`src/rtl/gate_pkg.sv`:
```
// gate_pkg: shared op encodings, FSM states and vector-index width for gate_tester
package gate_pkg;
  localparam int IDX_W = 2;
  typedef enum logic [2:0] {OP_AND, OP_OR, OP_XOR, OP_NAND, OP_NOR, OP_XNOR} op_t;
  typedef enum logic [2:0] {IDLE, DRIVE, SETTLE, CHECK, DONE} state_t;
  function automatic logic op_valid(input logic [2:0] op);
    return !(op[2] && op[1]);
  endfunction
endpackage

```
`src/rtl/gate_ref.sv`:
```
// gate_ref: golden two-input gate model selected by op
module gate_ref
  import gate_pkg::*;
(
  input  logic [2:0] op,
  input  logic       a,
  input  logic       b,
  output logic       expected
);
  always_comb begin
    expected = 1'b0;
    case (op)
      OP_AND:  expected = a & b;
      OP_OR:   expected = a | b;
      OP_XOR:  expected = a ^ b;
      OP_NAND: expected = ~(a & b);
      OP_NOR:  expected = ~(a | b);
      OP_XNOR: expected = ~(a ^ b);
      default: expected = 1'b0;
    endcase
  end
endmodule

```
`src/rtl/gate_tester.sv`:
```
// gate_tester: drives all four {a,b} vectors into a gate under test and scores its response
module gate_tester
  import gate_pkg::*;
#(
  parameter int SETTLE_CYCLES = 2
) (
  input  logic       clk,
  input  logic       rst,
  input  logic       start,
  input  logic [2:0] op,
  output logic       a,
  output logic       b,
  input  logic       y,
  output logic       busy,
  output logic       done,
  output logic       pass,
  output logic [2:0] err_count,
  output logic       fail_valid,
  output logic [1:0] first_fail
);
  state_t state, nxt;
  logic [IDX_W-1:0] idx;
  logic [3:0] cnt;
  logic [2:0] op_q;
  logic exp_y, mism;
  gate_ref u_ref (.op(op_q), .a(a), .b(b), .expected(exp_y));
  assign mism = exp_y != y;
  assign busy = state inside {DRIVE, SETTLE, CHECK};
  assign done = state == DONE;
  always_comb begin
    nxt = state;
    case (state)
      IDLE:    nxt = start && op_valid(op) ? DRIVE : IDLE;
      DRIVE:   nxt = SETTLE;
      SETTLE:  nxt = cnt == 4'd0 ? CHECK : SETTLE;
      CHECK:   nxt = idx == 2'd3 ? DONE : DRIVE;
      default: nxt = IDLE;
    endcase
  end
  always_ff @(posedge clk) begin
    if (rst) begin
      state <= IDLE;
      idx <= '0;
      cnt <= '0;
      op_q <= '0;
      a <= 1'b0;
      b <= 1'b0;
      pass <= 1'b0;
      err_count <= '0;
      fail_valid <= 1'b0;
      first_fail <= '0;
    end else begin
      state <= nxt;
      if (state == IDLE && nxt == DRIVE) begin
        op_q <= op;
        idx <= '0;
        pass <= 1'b0;
        err_count <= '0;
        fail_valid <= 1'b0;
        first_fail <= '0;
      end
      if (state == DRIVE) begin
        {a, b} <= idx;
        cnt <= 4'(SETTLE_CYCLES - 1);
      end
      if (state == SETTLE && cnt != 4'd0) cnt <= cnt - 4'd1;
      if (state == CHECK) begin
        if (mism) begin
          err_count <= err_count + 3'(err_count != 3'd4);
          if (!fail_valid) begin
            fail_valid <= 1'b1;
            first_fail <= idx;
          end
        end
        if (idx == 2'd3) pass <= err_count == 3'd0 && !mism;
        else idx <= idx + 2'd1;
      end
    end
  end
endmodule

```
`config.mk`:
```
export PLATFORM = ihp-sg13g2
export DESIGN_NAME = gate_tester
export DESIGN_NICKNAME = d
export VERILOG_FILES = /design/src/rtl/gate_pkg.sv /design/src/rtl/gate_ref.sv /design/src/rtl/gate_tester.sv
export SDC_FILE = /design/constraint.sdc
export NUM_CORES = 1
export LEC_CHECK = 0
export CORE_MARGIN = 24
export CORE_UTILIZATION = 53
export CTS_CLUSTER_DIAMETER = 120
export DETAILED_ROUTE_END_ITERATION = 8
export DONT_BUFFER_PORTS = 1
export PLACE_DENSITY = 0.7
export SLEW_MARGIN = 15
export SYNTH_ARGS = -nofsm -noshare
export SYNTH_HDL_FRONTEND = slang
export SYNTH_SLANG_ARGS = --single-unit
```
`constraint.sdc`:
```
create_clock -name clk -period 1.15 [get_ports clk]
set_clock_uncertainty 0.15 [all_clocks]
set_input_delay 0.115 -clock clk [delete_from_list [all_inputs] [get_ports clk]]
set_output_delay 0.115 -clock clk [all_outputs]
set_load 0.02 [all_outputs]
```
`ihp-sg13g2_excerpts/config.mk`:
```
# Some lines of ihp-sg13g2/config.mk
# The design's config.mk overrides what is set with ?=.
export DONT_USE_CELLS += \
sg13g2_lgcp_1 \
sg13g2_sighold \
sg13g2_slgcp_1 \
sg13g2_dfrbp_2
export IO_PLACER_V ?= Metal2
export IO_PLACER_H ?= Metal3
export CORE_MARGIN ?= 17.5
export PLACE_DENSITY ?= 0.65
export MIN_ROUTING_LAYER    ?= Metal2
export MAX_ROUTING_LAYER    ?= Metal5
```
`ihp-sg13g2_excerpts/tech.lef`:
```
# Some lines of ihp-sg13g2/lef/sg13g2_tech.lef
LAYER Metal1
  TYPE ROUTING ;
  DIRECTION HORIZONTAL ;
  PITCH 0.42 ;
  WIDTH 0.16 ;
END Metal1
LAYER Metal2
  TYPE ROUTING ;
  DIRECTION VERTICAL ;
  PITCH 0.48 ;
  WIDTH 0.20 ;
END Metal2
LAYER Metal3
  TYPE ROUTING ;
  DIRECTION HORIZONTAL ;
  PITCH 0.42 ;
  WIDTH 0.20 ;
END Metal3
LAYER Metal4
  TYPE ROUTING ;
  DIRECTION VERTICAL ;
  PITCH 0.48 ;
  WIDTH 0.20 ;
END Metal4
LAYER Metal5
  TYPE ROUTING ;
  DIRECTION HORIZONTAL ;
  PITCH 0.42 ;
  WIDTH 0.20 ;
END Metal5
# Some lines of ihp-sg13g2/lef/sg13g2_stdcell.lef
SITE CoreSite
  CLASS CORE ;
  SIZE 0.48 BY 3.78 ;
END CoreSite
```
`ihp-sg13g2_excerpts/setRC.tcl`:
```
# Some lines of ihp-sg13g2/setRC.tcl
# kohm/um and pF/um, for estimates until the routed wires are extracted.
set_layer_rc -layer Metal2 -resistance 2.53519E-03 -capacitance 1.69121E-04
set_layer_rc -layer Metal3 -resistance 1.54329E-03 -capacitance 1.82832E-04
set_layer_rc -layer Metal4 -resistance 6.31424E-04 -capacitance 1.66454E-04
set_layer_rc -layer Metal5 -resistance 6.84051E-04 -capacitance 8.57431E-05
set_wire_rc -signal -resistance 2.07259E-03 -capacitance 1.73072E-04
set_wire_rc -clock -resistance 2.48603E-03 -capacitance 1.44812E-04
```
`ihp-sg13g2_excerpts/cells.lib`:
```
/* Parts of the Liberty data used for synthesis and timing (excerpt, values as in the source).
   Cells: for some kinds of gate, the type with the most instances after synthesis (run 1). Some
   cells of the worst setup path after synthesis (run 1) are included. Delay tables are given for
   some arcs of that path, cut to the rows and columns near its slews and loads. Of an arc's
   conditions, only those that set its delay on the path are kept. Other cells, attributes and
   tables are omitted. */
/* ihp-sg13g2/lib/sg13g2_stdcell_typ_1p20V_25C.lib */
library (sg13g2_stdcell_typ_1p20V_25C) {
  delay_model : table_lookup;
  capacitive_load_unit (1,pf);
  leakage_power_unit : "1pW";
  time_unit : "1ns";
  voltage_unit : "1V";
  input_threshold_pct_fall : 50;
  input_threshold_pct_rise : 50;
  nom_temperature : 25;
  nom_voltage : 1.2;
  output_threshold_pct_fall : 50;
  output_threshold_pct_rise : 50;
  slew_lower_threshold_pct_fall : 20;
  slew_lower_threshold_pct_rise : 20;
  slew_upper_threshold_pct_fall : 80;
  slew_upper_threshold_pct_rise : 80;
  operating_conditions (sg13g2_stdcell_typ_1p20V_25C) {
    process : 1;
    temperature : 25;
    voltage : 1.2;
  }
  lu_table_template (TIMING_DELAY_7x7ds1) {
    variable_1 : input_net_transition;
    variable_2 : total_output_net_capacitance;
  }
  cell (sg13g2_a221oi_1) {
    area : 14.5152;
    pin (Y) {
      direction : "output";
      function : "!((A1*A2)+(B1*B2)+C1)";
      timing () {
        related_pin : "A2";
        timing_sense : negative_unate;
        timing_type : combinational;
        when : "(A1 * B1 * !B2 * !C1)";
        cell_rise (TIMING_DELAY_7x7ds1) {
          index_1 ("0.0186, 0.0966");
          index_2 ("0.001, 0.0234");
          values ( \
            "0.118621, 0.318279", \
            "0.148888, 0.349803" \
          );
        }
      }
    }
    pin (A1) {
      direction : "input";
      capacitance : 0.00296655;
    }
    pin (A2) {
      direction : "input";
      capacitance : 0.00300247;
    }
    pin (B1) {
      direction : "input";
      capacitance : 0.00292453;
    }
    pin (B2) {
      direction : "input";
      capacitance : 0.00302059;
    }
    pin (C1) {
      direction : "input";
      capacitance : 0.0028559;
    }
  }
  cell (sg13g2_and2_1) {
    area : 9.072;
    cell_leakage_power : 137.61;
    pin (X) {
      direction : "output";
      function : "(A*B)";
    }
    pin (A) {
      direction : "input";
      capacitance : 0.00254256;
    }
    pin (B) {
      direction : "input";
      capacitance : 0.00253612;
    }
  }
  cell (sg13g2_buf_2) {
    area : 9.072;
    pin (X) {
      direction : "output";
      function : "A";
      timing () {
        related_pin : "A";
        timing_sense : positive_unate;
        timing_type : combinational;
        cell_rise (TIMING_DELAY_7x7ds1) {
          index_1 ("0.0186, 0.0966, 0.174, 0.3294");
          index_2 ("0.001, 0.0468, 0.078");
          values ( \
            "0.0560683, 0.126202, 0.169967", \
            "0.0935084, 0.164723, 0.20844", \
            "0.117733, 0.190429, 0.234213", \
            "0.152792, 0.229717, 0.272788" \
          );
        }
      }
    }
    pin (A) {
      direction : "input";
      capacitance : 0.00261926;
    }
  }
  cell (sg13g2_dfrbpq_1) {
    area : 48.9888;
    cell_leakage_power : 510.516;
    pin (Q) {
      direction : "output";
      function : "IQ";
      timing () {
        related_pin : "CLK";
        timing_sense : non_unate;
        timing_type : rising_edge;
        cell_rise (TIMING_DELAY_7x7ds1) {
          index_1 ("0.0186, 0.0966, 0.174");
          index_2 ("0.0234, 0.039");
          values ( \
            "0.221556, 0.264872", \
            "0.259702, 0.303134", \
            "0.28525, 0.328671" \
          );
        }
      }
    }
    pin (CLK) {
      direction : "input";
      capacitance : 0.00276968;
    }
    pin (D) {
      direction : "input";
      capacitance : 0.00141962;
    }
    pin (RESET_B) {
      direction : "input";
      capacitance : 0.00508666;
    }
    ff (IQ,IQN) {
      clear : "RESET_B'";
      clocked_on : "CLK";
      next_state : "D";
    }
  }
  cell (sg13g2_mux2_1) {
    area : 18.144;
    cell_leakage_power : 246.339;
    pin (X) {
      direction : "output";
      function : "(!S*A0)+(S*A1)";
      timing () {
        related_pin : "S";
        timing_sense : negative_unate;
        timing_type : combinational;
        when : "(A0 * !A1)";
        cell_rise (TIMING_DELAY_7x7ds1) {
          index_1 ("0.0186, 0.0966");
          index_2 ("0.001, 0.0234");
          values ( \
            "0.115562, 0.184804", \
            "0.148863, 0.218209" \
          );
        }
      }
    }
    pin (A0) {
      direction : "input";
      capacitance : 0.00278055;
    }
    pin (A1) {
      direction : "input";
      capacitance : 0.00288461;
    }
    pin (S) {
      direction : "input";
      capacitance : 0.00505031;
    }
  }
  cell (sg13g2_mux2_2) {
    area : 19.9584;
    pin (X) {
      direction : "output";
      function : "(!S*A0)+(S*A1)";
      timing () {
        related_pin : "S";
        timing_sense : negative_unate;
        timing_type : combinational;
        when : "(A0 * !A1)";
        cell_fall (TIMING_DELAY_7x7ds1) {
          index_1 ("0.0186, 0.0966");
          index_2 ("0.001, 0.0468, 0.078");
          values ( \
            "0.15996, 0.238554, 0.27659", \
            "0.193317, 0.272163, 0.310003" \
          );
        }
      }
    }
    pin (A0) {
      direction : "input";
      capacitance : 0.00277208;
    }
    pin (A1) {
      direction : "input";
      capacitance : 0.00287527;
    }
    pin (S) {
      direction : "input";
      capacitance : 0.00504218;
    }
  }
  cell (sg13g2_nand2_1) {
    area : 7.2576;
    cell_leakage_power : 81.2456;
    pin (Y) {
      direction : "output";
      function : "!(A*B)";
    }
    pin (A) {
      direction : "input";
      capacitance : 0.00288593;
    }
    pin (B) {
      direction : "input";
      capacitance : 0.00297812;
    }
  }
  cell (sg13g2_nand2b_1) {
    area : 9.072;
    pin (Y) {
      direction : "output";
      function : "!(!A_N*B)";
      timing () {
        related_pin : "A_N";
        timing_sense : positive_unate;
        timing_type : combinational;
        cell_rise (TIMING_DELAY_7x7ds1) {
          index_1 ("0.0966, 0.174, 0.3294");
          index_2 ("0.001, 0.0234, 0.039");
          values ( \
            "0.0854411, 0.151485, 0.195193", \
            "0.106475, 0.173123, 0.216762", \
            "0.136113, 0.205001, 0.248552" \
          );
        }
      }
    }
    pin (A_N) {
      direction : "input";
      capacitance : 0.00224218;
    }
    pin (B) {
      direction : "input";
      capacitance : 0.00302537;
    }
  }
  cell (sg13g2_nor2_1) {
    area : 7.2576;
    cell_leakage_power : 82.9235;
    pin (Y) {
      direction : "output";
      function : "!(A+B)";
    }
    pin (A) {
      direction : "input";
      capacitance : 0.00304068;
    }
    pin (B) {
      direction : "input";
      capacitance : 0.00291906;
    }
  }
  cell (sg13g2_o21ai_1) {
    area : 9.072;
    pin (Y) {
      direction : "output";
      function : "!((A1+A2)*B1)";
      timing () {
        related_pin : "A2";
        timing_sense : negative_unate;
        timing_type : combinational;
        cell_fall (TIMING_DELAY_7x7ds1) {
          index_1 ("0.0186, 0.0966");
          index_2 ("0.001, 0.0234");
          values ( \
            "0.0393224, 0.133673", \
            "0.0625656, 0.168741" \
          );
        }
      }
    }
    pin (A1) {
      direction : "input";
      capacitance : 0.00337155;
    }
    pin (A2) {
      direction : "input";
      capacitance : 0.0033406;
    }
    pin (B1) {
      direction : "input";
      capacitance : 0.00320963;
    }
  }
}
```
* Word-level counts from Yosys, hierarchy flattened
Index checks and enable logic that the tools add are counted.
** Word-level totals
- Register bits after elaboration :: 21
** Operators by class
- Add/subtract/negate cells :: 3
- Equality and inequality tests :: 13
- Muxes and demuxes :: 24
- Bitwise operators :: 6
- Reductions and logical operators :: 14
** Operators by type and width (number)
- $mux 2 :: 7
- $eq 3x2->1 const B :: 4
- $mux 3 :: 4
- $pmux 3 s4 :: 1
- $eq 3x1->1 const B :: 3
- $eq 3x3->1 const B :: 3
- $logic_not 3->1 :: 3
- $mux 1 :: 9
- $mux 4 :: 2
- $pmux 1 s6 :: 1
- $logic_and 1x1->1 :: 5
- $logic_not 4->1 :: 1
- $reduce_bool 4->1 :: 1
- $sub 4x1->4 const B :: 1
- $add 3x1->3 :: 1
- $ne 3x3->1 const B :: 1
- $not 1->1 :: 3
- $reduce_bool 3->1 :: 1
- $add 2x1->2 const B :: 1
- $eq 2x2->1 const B :: 1
- $logic_not 1->1 :: 2
- $reduce_bool 2->1 :: 1
- $and 1x1->1 :: 1
- $ne 1x1->1 :: 1
- 2 further kinds :: 2

* Longest topological paths before layout
Gate-level depths: netlist (run 1).
- Depth in word-level cells :: 11
- Mapped depth :: 6
- Gate-level depth less buffers :: 5

* Hierarchy
Synthesis (run 1) repeated with hierarchy kept, for this count alone.
** Unflattened totals
- Cell total of the unflattened synthesis :: 127
- Area, all modules :: 2061.2 um^2
** Modules (own cells, without submodules)
- gate_tester :: instances 1, cells each 116, area each 1954.1 um^2, seq. area each 1028.8 um^2
- gate_ref :: instances 1, cells each 11, area each 107.0 um^2, seq. area each 0.0 um^2

* Worst setup path before layout (run 1)
OpenSTA, ideal clock, no wires.
- Path kind :: flip-flop to flip-flop
- From :: register a
- To :: register first_fail[0]
- Library setup time :: 118 ps
- Arrival :: 1023 ps
- Data required time :: 882 ps
- Slack :: -141 ps
- Cell stages (with the launch flop) :: 7
- Period minus slack after synthesis :: 1291 ps
- Cells stage by stage :: dfrbpq_1 nand2b_1 o21ai_1 a221oi_1 buf_2 mux2_2 mux2_1
** Between the ends
- Longest elaborated chain between the ends :: 6
** RTL lines
- start, declared :: line gate_tester.sv:11 : output logic a,
- start signal, assigned :: line gate_tester.sv:63 : {a, b} <= idx;
- $xor 1x1->1, or another cell as far along :: line gate_ref.sv:15, gate_ref.sv:18
- $not 1->1, on equally long branches :: line gate_ref.sv:18, gate_ref.sv:16, gate_ref.sv:17
- $pmux 1 s6 * :: line gate_ref.sv:12 : case (op)
- $ne 1x1->1 * :: line gate_tester.sv:27 : assign mism = exp_y != y;
- $mux 2 * :: line gate_tester.sv:68 : if (mism) begin
- $mux 2 * :: line gate_tester.sv:67 : if (state == CHECK) begin
- end signal, assigned :: line gate_tester.sv:72 : first_fail <= idx;
- end, declared :: line gate_tester.sv:19 : output logic [1:0] first_fail
Mark *: on every way between the ends. The rest lies on a longest branch, timed or not.
A chain may end at the register's enable or synchronous reset.

* Final worst setup path (run 1)
Ends and elaborated chain as after synthesis.

* The excerpt's cells in the synthesized netlist (run 1)
** Cells by type
- dfrbpq_1 :: number 21, area 1028.8 um^2
- mux2_1 :: number 13, area 235.9 um^2
- and2_1 :: number 11, area 99.8 um^2
- nor2_1 :: number 11, area 79.8 um^2
- nand2_1 :: number 9, area 65.3 um^2
- o21ai_1 :: number 7, area 63.5 um^2
- buf_2 :: number 2, area 18.1 um^2
- mux2_2 :: number 1, area 20.0 um^2
- a221oi_1 :: number 1, area 14.5 um^2
- nand2b_1 :: number 1, area 9.1 um^2
- other types (16) :: number 53, area 511.7 um^2
- all cells :: number 130, area 2146.4 um^2

* Slew, load and delay along the worst setup path after synthesis (run 1)
OpenSTA, ideal clock, no wires.
** Start of the path
- Path kind :: flip-flop to flip-flop
- Clock arrival at the launching flip-flop :: 0.0000 ns
** Arc by arc
- dfrbpq_1 :: timing arc CLK to Q, edges rise to rise, input slew 0.0000 ns, fanout 6, output load 0.0364 pF, cell delay 0.2486 ns
- nand2b_1 :: timing arc A_N to Y, edges rise to rise, input slew 0.1552 ns, fanout 1, output load 0.0035 pF, cell delay 0.1089 ns
- o21ai_1 :: timing arc A2 to Y, edges rise to fall, input slew 0.0341 ns, fanout 1, output load 0.0030 pF, cell delay 0.0524 ns
- a221oi_1 :: timing arc A2 to Y, edges fall to rise, input slew 0.0549 ns, fanout 1, output load 0.0027 pF, cell delay 0.1476 ns
- buf_2 :: timing arc A to X, edges rise to rise, input slew 0.1035 ns, fanout 5, output load 0.0255 pF, cell delay 0.1338 ns
- mux2_2 :: timing arc S to X, edges rise to fall, input slew 0.0648 ns, fanout 3, output load 0.0132 pF, cell delay 0.2006 ns
- mux2_1 :: timing arc S to X, edges fall to rise, input slew 0.0521 ns, fanout 1, output load 0.0014 pF, cell delay 0.1311 ns
** End of the path
- Arrival :: 1.0230 ns
- Data required time :: 0.8823 ns
- Slack :: -0.1407 ns

==> out/summary.txt, run 1 <==
Reg-to-Reg End: first_fail[0]$_SDFF_PP0_
Required @ worst endpoint: 1080 ps
Syn Area/Cell: 16.51 sq um
failing checks: hold timing, setup timing
setup repair after global routing missed its margin: yes
Worst-Skew Late Latency: 190 ps
placement row count: 16
max-fanout violation count: 0
DRT Wirelength: 3788 microns
hpwl dp: 2793 microns
CTS tree: built
most common cell after layout, fill and taps aside: tiehi
CP max stage delay: 230 ps
Total Routing Usage GR: 4.414%
Max IR drop VDD: 2.984 mV
PwrDens: 560.8 nW/um^2
Syn. warnings: 1
global-route wire length before repair: 6062 microns
Placed Cells: 167
DR iter-0 viols: 95
Worst-path clk slew: 70 ps
DR vias/cell: 5.389
GRT overflow: 0
CP Capture Point: first_fail[0]$_SDFF_PP0_
die width: 111.6 microns
final worst path period need: 1288 ps
Hold-fix buffers, CTS: 3
via count: 970
final std cells w/o fill: 180
starting density of the core: 56.01%
distinct cell type count after synthesis: 26
Worst R2R Path Depth: 6
Worst setup SP type: flip-flop
critical-path cell list: nand2b_1 -> o21ai_1 -> a221oi_1 -> buf_2 -> mux2_2 -> mux2_1
post-synthesis sequential area ratio: 47.93%
die area: 12460 sq um
Slew Limit Fails: 0
Slew HR: 91.85%
synth-to-layout area growth: 20.29%
final net count: 186
Leakage: 86.70 nW
ANT nets after route: 0
max-cap viol count: 0
critical path launch point: a$_SDFFE_PP0P_
Worst Path Arrival: 1210 ps
Storage cell area: 1036 sq um
Worst Hold Slack: -185.1 ps
clock buffer depth: 2
CP Capture Type: flip-flop
share of layout cells above drive strength 1: 14.44%
Mapped Area: 2146 sq um
CP Class: reg -> reg
FF-to-FF Start: a$_SDFFE_PP0P_
clk root buf: buf_2
clock sinks: 21
Multi-input gate area: 1051 sq um
Seq cells post-synth: 21
Max Fclk: 776.6 MHz
Hold Path Class: in -> reg
fillers: 211
most frequent cells in the layout: tiehi, dfrbpq_1, buf_1
Post-Synthesis Cells: 130
initial antenna violation count: 0
TAP cells: 0
r2r setup slk: -140 ps
DRT Pass-1 Iters: 4
core area: 3832 sq um
antenna cells: 0
Tightest Pin Transition: 204.4 ps
Die Height: 111.6 microns
Total Neg Setup Slack: -670.6 ps
vias in the first global route: 963
period utilisation layout: 112.0%
gpl congestion: 0.4893
crit-path max FO: 5
status: finished, violations left
largest net degree at the start of global routing: 20
io pins: 18
cts bufs inserted: 5
Hold Startpoint: rst
Wirelength per Cell: 21.04 microns
Slowest-stage cell, CP: dfrbpq_2
DRC: 0
H-tree depth: 2
Hold Fails Final Rpt: 17
IO Port Bufs: 0
Final Setup Violations: 7
setup ws final: -137.6 ps
metal layers:
metal	track usage [%]	routed length (microns)	part of all wire (%)	vias to the layer above
Metal4	0.2301	115	3.0	0
Metal2	12.12	2229	59	412
Metal1	-	-	-	534
Metal5	0	0	0	-
Metal3	6.084	1443	38	24
state kept, by name, indices dropped and copies added (netlist names):
name	cells
fail_valid	1
a	1
idx	2
err_count	3
b	1
op_q	3
pass	1
cnt	4
state	3
first_fail	2
synthesized netlist by cell type:
library cell	number	area, sq um
nor2b_2	2	25.40
nand3_1	3	27.22
buf_2	2	18.14
or2_1	1	9.072
nor2_1	11	79.83
buf_8	1	23.59
a21oi_1	5	45.36
nor2_2	1	10.89
nand2_1	9	65.32
nor2b_1	10	90.72
tiehi	1	7.258
buf_1	1	7.258
o21ai_1	7	63.50
nand4_1	4	43.55
a221oi_1	1	14.52
and2_1	11	99.79
xnor2_1	2	29.03
nor3_1	9	81.65
mux2_1	13	235.9
mux2_2	1	19.96
nand3b_1	3	38.10
inv_1	7	38.10
or3_1	1	12.70
nand2b_1	1	9.072
dfrbpq_1	21	1029
nor4_1	2	21.77
what timing repair did:
action / CTS / global route
hold endpoints to repair: 20 / 17
gates resized for setup: 0 / 14
endpoints found under the setup margin: 7 / 16
setup buffers: 0 / 2
pin swaps: 2 / 6
stage by stage:
step	power [mW]	utilization (%)	setup WS, ps	instance area [sq um]
after floorplan	1.151	-	-69.14	2295
after global placement	1.177	62.69	-71.27	2402
after detailed placement	1.181	62.69	-106.4	2402
after CTS	1.433	65.58	-142.2	2513
after global routing	1.496	67.38	-248.7	2582
final	1.448	67.38	-137.6	2582
how the worst min path moves through the flow:
| stage | slack (ps) | to | depth (start not counted) |
|---|---|---|---|
| finish | -190 | cnt[2]$_SDFFE_PP0P_ | 1 |
| global route | -200 | op_q[0]$_SDFFE_PP0P_ | 1 |
| global placement | 30 | state[0]$_SDFF_PP0_ | 1 |
| CTS | -190 | cnt[2]$_SDFFE_PP0P_ | 1 |
| detailed placement | 30 | a$_SDFFE_PP0P_ | 1 |
| floorplan | 120 | pass$_SDFF_PP0_ | 2 |
critical path, delay by kind of cell, from the launching register on:
| kind | cells | cell delay (ps) |
|---|---|---|
| flip-flops | 1 | 230 |
| AND/OR/NAND/NOR | 1 | 80 |
| multiplexers | 2 | 350 |
| AO/OA/AOI/OAI | 2 | 210 |
| buffers and inverters | 1 | 150 |
kinds of logic (layout without fill, tap and decap cells):
kind of cell    Yosys count  count (layout)  synth area share (%)
mux                      14              14                 11.92
other cells               1              21                0.3381
xor+xnor                  2               2                 1.352
buf+inv                  11              41                 4.057
flops                    21              21                 47.93
simple gates             68              68                 28.66
compound gates           13              13                 5.748
final cells by class:
class                      instances  share of cell area, %
tie                               21                  5.903
clock buffer                       5                  1.757
sequential                        21                  40.13
clock inverter                     3                 0.6325
multi-input combinational         97                  40.69
inverter                           7                  1.476
timing repair buffer              26                  9.417
where the power goes:
group          total (mW)  internal (mW)  switching, mW
Clock               0.260         0.0950          0.164
Sequential           1.02           1.01         0.0146
Combinational       0.164         0.0862         0.0780
Total                1.45           1.19          0.257
Note: power is estimated with default switching activity, not from simulation.
==> run 2, diff against run 1 <==
PLACE_DENSITY = 0.71   (was 0.7)
==> run 2 against run 1 <==
Compared with the run above: the run still ends with hold timing, setup timing unresolved; sequential power about the same; setup slack worse by 6.3 ps; fmax fell by 0.49%; global-route usage decreased by 0.083 points; die area did not move; utilization rose by 0.19 points.
==> out/summary.txt, run 2 (same netlist as run 1, synthesis figures left out) <==
status: finished, violations left (unchanged)
failing checks: hold timing, setup timing (unchanged)
final worst path period need: 1294 ps (was 1288 ps)
starting density of the core: 56.01% (unchanged)
Hold Fails Final Rpt: 17 (unchanged)
IO Port Bufs: 0 (unchanged)
largest net degree at the start of global routing: 20 (unchanged)
Hold Path Class: in -> reg (unchanged)
clock sinks: 21 (unchanged)
Worst Path Arrival: 1230 ps (was 1210 ps)
final net count: 188 (was 186)
max-cap viol count: 0 (unchanged)
Tightest Pin Transition: 202.7 ps (was 204.4 ps)
Slowest-stage cell, CP: dfrbpq_2 (unchanged)
antenna cells: 0 (unchanged)
number of flip-flops in the largest register: 4 (unchanged)
global-route wire length before repair: 5904 microns (was 6062 microns)
Required @ worst endpoint: 1080 ps (about the same)
GRT overflow: 0 (unchanged)
io pins: 18 (unchanged)
Worst-Skew Late Latency: 200 ps (was 190 ps)
clock buffer depth: 2 (unchanged)
Total Neg Setup Slack: -736.5 ps (was -670.6 ps)
Sw Share: 17.70% (was 17.75%)
clk root buf: buf_2 (unchanged)
Metal3 Wirelength: 1440 microns (was 1443 microns)
Clock power frac: 17.8% (was 17.9%)
Max Fclk: 772.8 MHz (was 776.6 MHz)
Slew Limit Fails: 0 (unchanged)
max-fanout violation count: 0 (unchanged)
DR vias/cell: 5.434 (was 5.389)
DRT Pass-1 Iters: 5 (was 4)
Max IR drop VDD: 4.505 mV (was 2.984 mV)
H-tree depth: 2 (unchanged)
Top reg by flops: cnt (unchanged)
Leakage: 89.98 nW (was 86.70 nW)
Die Height: 111.6 microns (unchanged)
Worst Hold Slack: -190.9 ps (was -185.1 ps)
share of layout cells above drive strength 1: 14.29% (was 14.44%)
DR iter-0 viols: 52 (was 95)
logic gate share of total power: 11.2% (was 11.3%)
critical-path cell list: nand2b_1 -> o21ai_1 -> a221oi_1 -> buf_2 -> mux2_2 -> mux2_1 (unchanged)
synth-to-layout area growth: 20.63% (was 20.29%)
most frequent cells in the layout: tiehi, buf_1, dfrbpq_1 (was tiehi, dfrbpq_1, buf_1)
gpl congestion: 0.4815 (was 0.4893)
placement row count: 16 (unchanged)
core area: 3832 sq um (unchanged)
CP Class: reg -> reg (unchanged)
die area: 12460 sq um (unchanged)
CP Capture Type: flip-flop (unchanged)
critical path launch point: a$_SDFFE_PP0P_ (unchanged)
Routed Metal4 length: 99 microns (was 115 microns)
setup ws final: -143.9 ps (was -137.6 ps)
power share of the sequential group: 71.0% (was 70.7%)
cts bufs inserted: 5 (unchanged)
vias in the first global route: 950 (was 963)
Metal2 wire length: 2145 microns (was 2229 microns)
Final Setup Violations: 7 (unchanged)
Worst-path clk slew: 70 ps (about the same)
Net Switching: 255.6 uW (was 257.0 uW)
CP Capture Point: first_fail[1]$_SDFF_PP0_ (was first_fail[0]$_SDFF_PP0_)
FF-to-FF Start: a$_SDFFE_PP0P_ (unchanged)
critical path buffer and inverter count: 1 (unchanged)
Placement Setup Slack: -125.7 ps (was -106.4 ps)
hpwl dp: 2809 microns (was 2793 microns)
fillers: 190 (was 211)
DRC: 0 (unchanged)
DRT Wirelength: 3685 microns (was 3788 microns)
Slew HR: 91.91% (was 91.85%)
CTS tree: built (unchanged)
Worst R2R Path Depth: 6 (unchanged)
Reg-to-Reg End: first_fail[1]$_SDFF_PP0_ (was first_fail[0]$_SDFF_PP0_)
Top delay family on crit path: multiplexers (unchanged)
Total Routing Usage GR: 4.331% (was 4.414%)
via count: 989 (was 970)
r2r setup slk: -140 ps (about the same)
TAP cells: 0 (unchanged)
Crit. path cell count: 6 (unchanged)
Cell Int Power: 1.188 mW (was 1.191 mW)
setup repair after global routing missed its margin: yes (unchanged)
period utilisation layout: 112.5% (was 112.0%)
PwrDens: 557.7 nW/um^2 (was 560.8 nW/um^2)
Wirelength per Cell: 20.25 microns (was 21.04 microns)
Worst setup SP type: flip-flop (unchanged)
initial antenna violation count: 0 (unchanged)
Finished Core Util: 67.57% (was 67.38%)
ANT nets after route: 0 (unchanged)
die width: 111.6 microns (unchanged)
CP max stage delay: 220 ps (was 230 ps)
crit-path max FO: 5 (unchanged)
Hold-fix buffers, CTS: 3 (unchanged)
==> run 2: changes by cell type in the layout (fill, tap and decap cells not counted), moves of 2 or more <==
cell	previous run	this run
a21oi_1	4	2
a21oi_2	1	3
buf_1	16	21
buf_2	11	9
==> run 2: power groups by stage <==
stage | logic [mW] | registers, mW | clock network, mW
after global routing | 0.178 | 1.02 | 0.294
after detailed placement | 0.139 | 1.04 | 0
after floorplan | 0.112 | 1.04 | 0
after global placement | 0.136 | 1.04 | 0
after CTS | 0.147 | 1.02 | 0.266
final | 0.161 | 1.03 | 0.257
==> run 2: per-layer routing <==
metal | vias to the layer above | part of all wire (%) | track usage [%]
Metal5 | - | 0 | 0
Metal4 | 0 | 2.7 | 0
Metal3 | 20 | 39 | 6.201
Metal2 | 429 | 58 | 11.81
Metal1 | 540 | - | -
==> run 2: timing repair <==
action | CTS | global route
endpoints found under the hold margin | 20 | 17
resized for setup | 2 | 11
setup endpoints to repair | 9 | 16
pin swaps | 1 | 9
setup buffers | 0 | 4
==> run 2: stage by stage <==
stage | cell area, sq um | cells | hold WS [ps] | power [mW]
5_1_grt | 2589 | 182 | -212.6 | 1.497
3_3_place_gp | 2402 | 167 | 30.19 | 1.176
2_1_floorplan | 2295 | 150 | 118.7 | 1.151
6_report | 2589 | 182 | -190.9 | 1.444
4_1_cts | 2526 | 178 | -188.4 | 1.436
3_5_place_dp | 2402 | 167 | 32.66 | 1.181
==> run 2: worst min-delay path by stage <==
stage | from | endpoint | slack [ps] | depth (start not counted)
final | rst | cnt[2]$_SDFFE_PP0P_ | -190 | 1
after global routing | rst | cnt[2]$_SDFFE_PP0P_ | -210 | 1
after CTS | rst | a$_SDFFE_PP0P_ | -190 | 1
after detailed placement | rst | a$_SDFFE_PP0P_ | 30 | 1
after global placement | rst | idx[0]$_SDFF_PP0_ | 30 | 1
after floorplan | y | pass$_SDFF_PP0_ | 120 | 2
==> run 2: final cells by class <==
class	instances	area [sq um]	area share, %
multi-input cells	97	1061	40.99
clock buffers	5	45.36	1.752
inverters	7	38.10	1.472
flip-flops and latches	21	1038	40.08
tie cells	21	152.4	5.886
clock inverters	3	16.33	0.6307
repair buffers	28	237.7	9.180
==> run 3, diff against run 2 <==
PLACE_DENSITY = 0.68   (was 0.71)
clock period = 1.3 ns   (was 1.15 ns; I/O delays follow)
==> run 3 against run 2 <==
Compared with the run above: the run now ends clean; fmax is 3.5% higher; die area stayed put; sequential share of layout area is 1.4 points higher; hold slack better by 220 ps; non-clock buffer count is 11 lower; power is 12% lower; clock-buffer cell count stayed put; flip-flop and latch count stayed put; routed wire length is 3.2% higher; via count is 6.2% lower; global-route usage is 0.067 points lower.
==> out/summary.txt, run 3 (same netlist as run 1, synthesis figures left out) <==
fillers: 202 (was 190)
DRT Wirelength: 3803 microns (was 3685 microns)
starting density of the core: 56.01% (unchanged)
Final Setup Violations: 0 (was 7)
Pwr Total: 1.272 mW (was 1.444 mW)
Hold Path Class: in -> reg (unchanged)
Die Height: 111.6 microns (unchanged)
global-route wire length before repair: 5731 microns (was 5904 microns)
clk root buf: buf_2 (unchanged)
Leakage: 92.44 nW (was 89.98 nW)
antenna cells: 0 (unchanged)
Worst-path clk slew: 70 ps (about the same)
via count: 928 (was 989)
DR vias/cell: 5.427 (was 5.434)
CTS tree: built (unchanged)
GRT overflow: 0 (unchanged)
CP Class: reg -> reg (unchanged)
synth-to-layout area growth: 16.15% (was 20.63%)
Worst Path Arrival: 1190 ps (was 1230 ps)
status: finished clean (was finished, violations left)
placement row count: 16 (unchanged)
Routed Metal4 length: 71 microns (was 99 microns)
Required @ worst endpoint: 1240 ps (was 1080 ps)
critical-path cell list: nand3b_1 -> o21ai_1 -> a221oi_1 -> buf_2 -> mux2_2 -> mux2_1 (was nand2b_1 -> o21ai_1 -> a221oi_1 -> buf_2 -> mux2_2 -> mux2_1)
gpl congestion: 0.4812 (was 0.4815)
Metal2 wire length: 2170 microns (was 2145 microns)
Finished Core Util: 65.06% (was 67.57%)
number of flip-flops in the largest register: 4 (unchanged)
Slew Limit Fails: 0 (unchanged)
setup repair after global routing missed its margin: yes (unchanged)
initial antenna violation count: 0 (unchanged)
crit-path max FO: 7 (was 5)
Metal3 Wirelength: 1561 microns (was 1440 microns)
PwrDens: 510.3 nW/um^2 (was 557.7 nW/um^2)
final worst path period need: 1251 ps (was 1294 ps)
Hold Startpoint: rst (unchanged)
Tightest Pin Transition: 211.2 ps (was 202.7 ps)
H-tree depth: 2 (unchanged)
hpwl dp: 2787 microns (was 2809 microns)
FF-to-FF Start: b$_SDFFE_PP0P_ (was a$_SDFFE_PP0P_)
Worst-Skew Late Latency: 200 ps (about the same)
Hold Fails Final Rpt: 0 (was 17)
Top reg by flops: cnt (unchanged)
core area: 3832 sq um (unchanged)
period utilisation layout: 96.21% (was 112.5%)
clock buffer depth: 2 (unchanged)
CP Capture Type: flip-flop (unchanged)
DRC: 0 (unchanged)
DR iter-0 viols: 25 (was 52)
cts bufs inserted: 5 (unchanged)
max-cap viol count: 0 (unchanged)
Wirelength per Cell: 22.24 microns (was 20.25 microns)
Total Routing Usage GR: 4.264% (was 4.331%)
Worst setup SP type: flip-flop (unchanged)
max-fanout violation count: 0 (unchanged)
die width: 111.6 microns (unchanged)
Max Fclk: 799.5 MHz (was 772.8 MHz)
vias in the first global route: 900 (was 950)
die area: 12460 sq um (unchanged)
TAP cells: 0 (unchanged)
final net count: 177 (was 188)
io pins: 18 (unchanged)
IO Port Bufs: 0 (unchanged)
share of layout cells above drive strength 1: 9.357% (was 14.29%)
final std cells w/o fill: 171 (was 182)
most frequent cells in the layout: tiehi, dfrbpq_1, mux2_1 (was tiehi, buf_1, dfrbpq_1)
Max IR drop VDD: 2.823 mV (was 4.505 mV)
CP max stage delay: 230 ps (was 220 ps)
Placed Cells: 153 (was 167)
most common cell after layout, fill and taps aside: tiehi
clock sinks: 21 (unchanged)
Slowest-stage cell, CP: dfrbpq_2 (unchanged)
ANT nets after route: 0 (unchanged)
critical path launch point: b$_SDFFE_PP0P_ (was a$_SDFFE_PP0P_)
largest net degree at the start of global routing: 19 (was 20)
DRT Pass-1 Iters: 4 (was 5)
Slew HR: 91.58% (was 91.91%)
-- run 3: changes by cell type in the layout (fill, tap and decap cells not counted), moves of 2 or more --
cell / before / now
dfrbpq_1: 16 / 18
dfrbpq_2: 5 / 3
dlygate4sd3_1: 3 / 5
a21oi_1: 2 / 5
buf_2: 9 / 6
a21oi_2: 3 / 0
buf_1: 21 / 11
-- run 3: power breakdown --
part | internal, mW | switching (mW)
clock | 0.0840 | 0.146
sequential | 0.893 | 0.0161
combinational | 0.0649 | 0.0684
-- run 3: path summary, 6_finish.rpt --
kind | cells past startpoint | slack, ps | end
worst max-delay path | 6 | 50 | first_fail[1]$_SDFF_PP0_
worst min-delay path | 3 | 30 | idx[1]$_SDFF_PP0_
worst max register to register | 6 | 50 | first_fail[1]$_SDFF_PP0_
worst min register to register | 2 | 180 | idx[1]$_SDFF_PP0_
-- run 3: cell type report --
class | instances | area, sq um | area share [%]
clock buffer | 5 | 45.36 | 1.820
clock inverter | 3 | 16.33 | 0.6550
inverter | 7 | 38.10 | 1.528
multi-input combinational | 97 | 1036 | 41.56
sequential | 21 | 1034 | 41.48
tie | 21 | 152.4 | 6.114
timing repair buffer | 17 | 170.6 | 6.841
-- run 3: what timing repair did --
item / 4_1_cts / 5_1_grt
setup endpoints to repair: 3 / 9
hold buffers: 5 / 0
hold endpoints to repair: 19 / 0
pin swaps: 0 / 1
setup buffers: 1 / 2
gates resized for setup: 1 / 5
-- run 3: worst max-delay path, delay by kind of cell (launching register included) --
family | cells | cell delay (ps)
DFF | 1 | 230
AOI/OAI and AO/OA | 2 | 180
and+or+nand+nor | 1 | 90
muxes | 2 | 340
buffers and inverters | 1 | 140
-- run 3: layer usage --
metal	up-vias	track usage, %	share of wire, %
Metal1	517	-	-
Metal2	395	11.01	57
Metal3	16	6.579	41
Metal4	0	0	1.9
Metal5	-	0	0
-- run 3: stage by stage --
stage / setup slack, ps / TNS (ps) / area (sq um) / hold slack, ps
floorplan: 9.324 / 0 / 2292 / 129.6
global route: -47.22 / -106.4 / 2493 / 19.41
detailed placement: -15.56 / -29.32 / 2295 / 45.74
finish: 49.27 / 0 / 2493 / 26.77
global placement: 33.24 / 0 / 2295 / 43.96
CTS: 4.523 / 0 / 2448 / 25.33
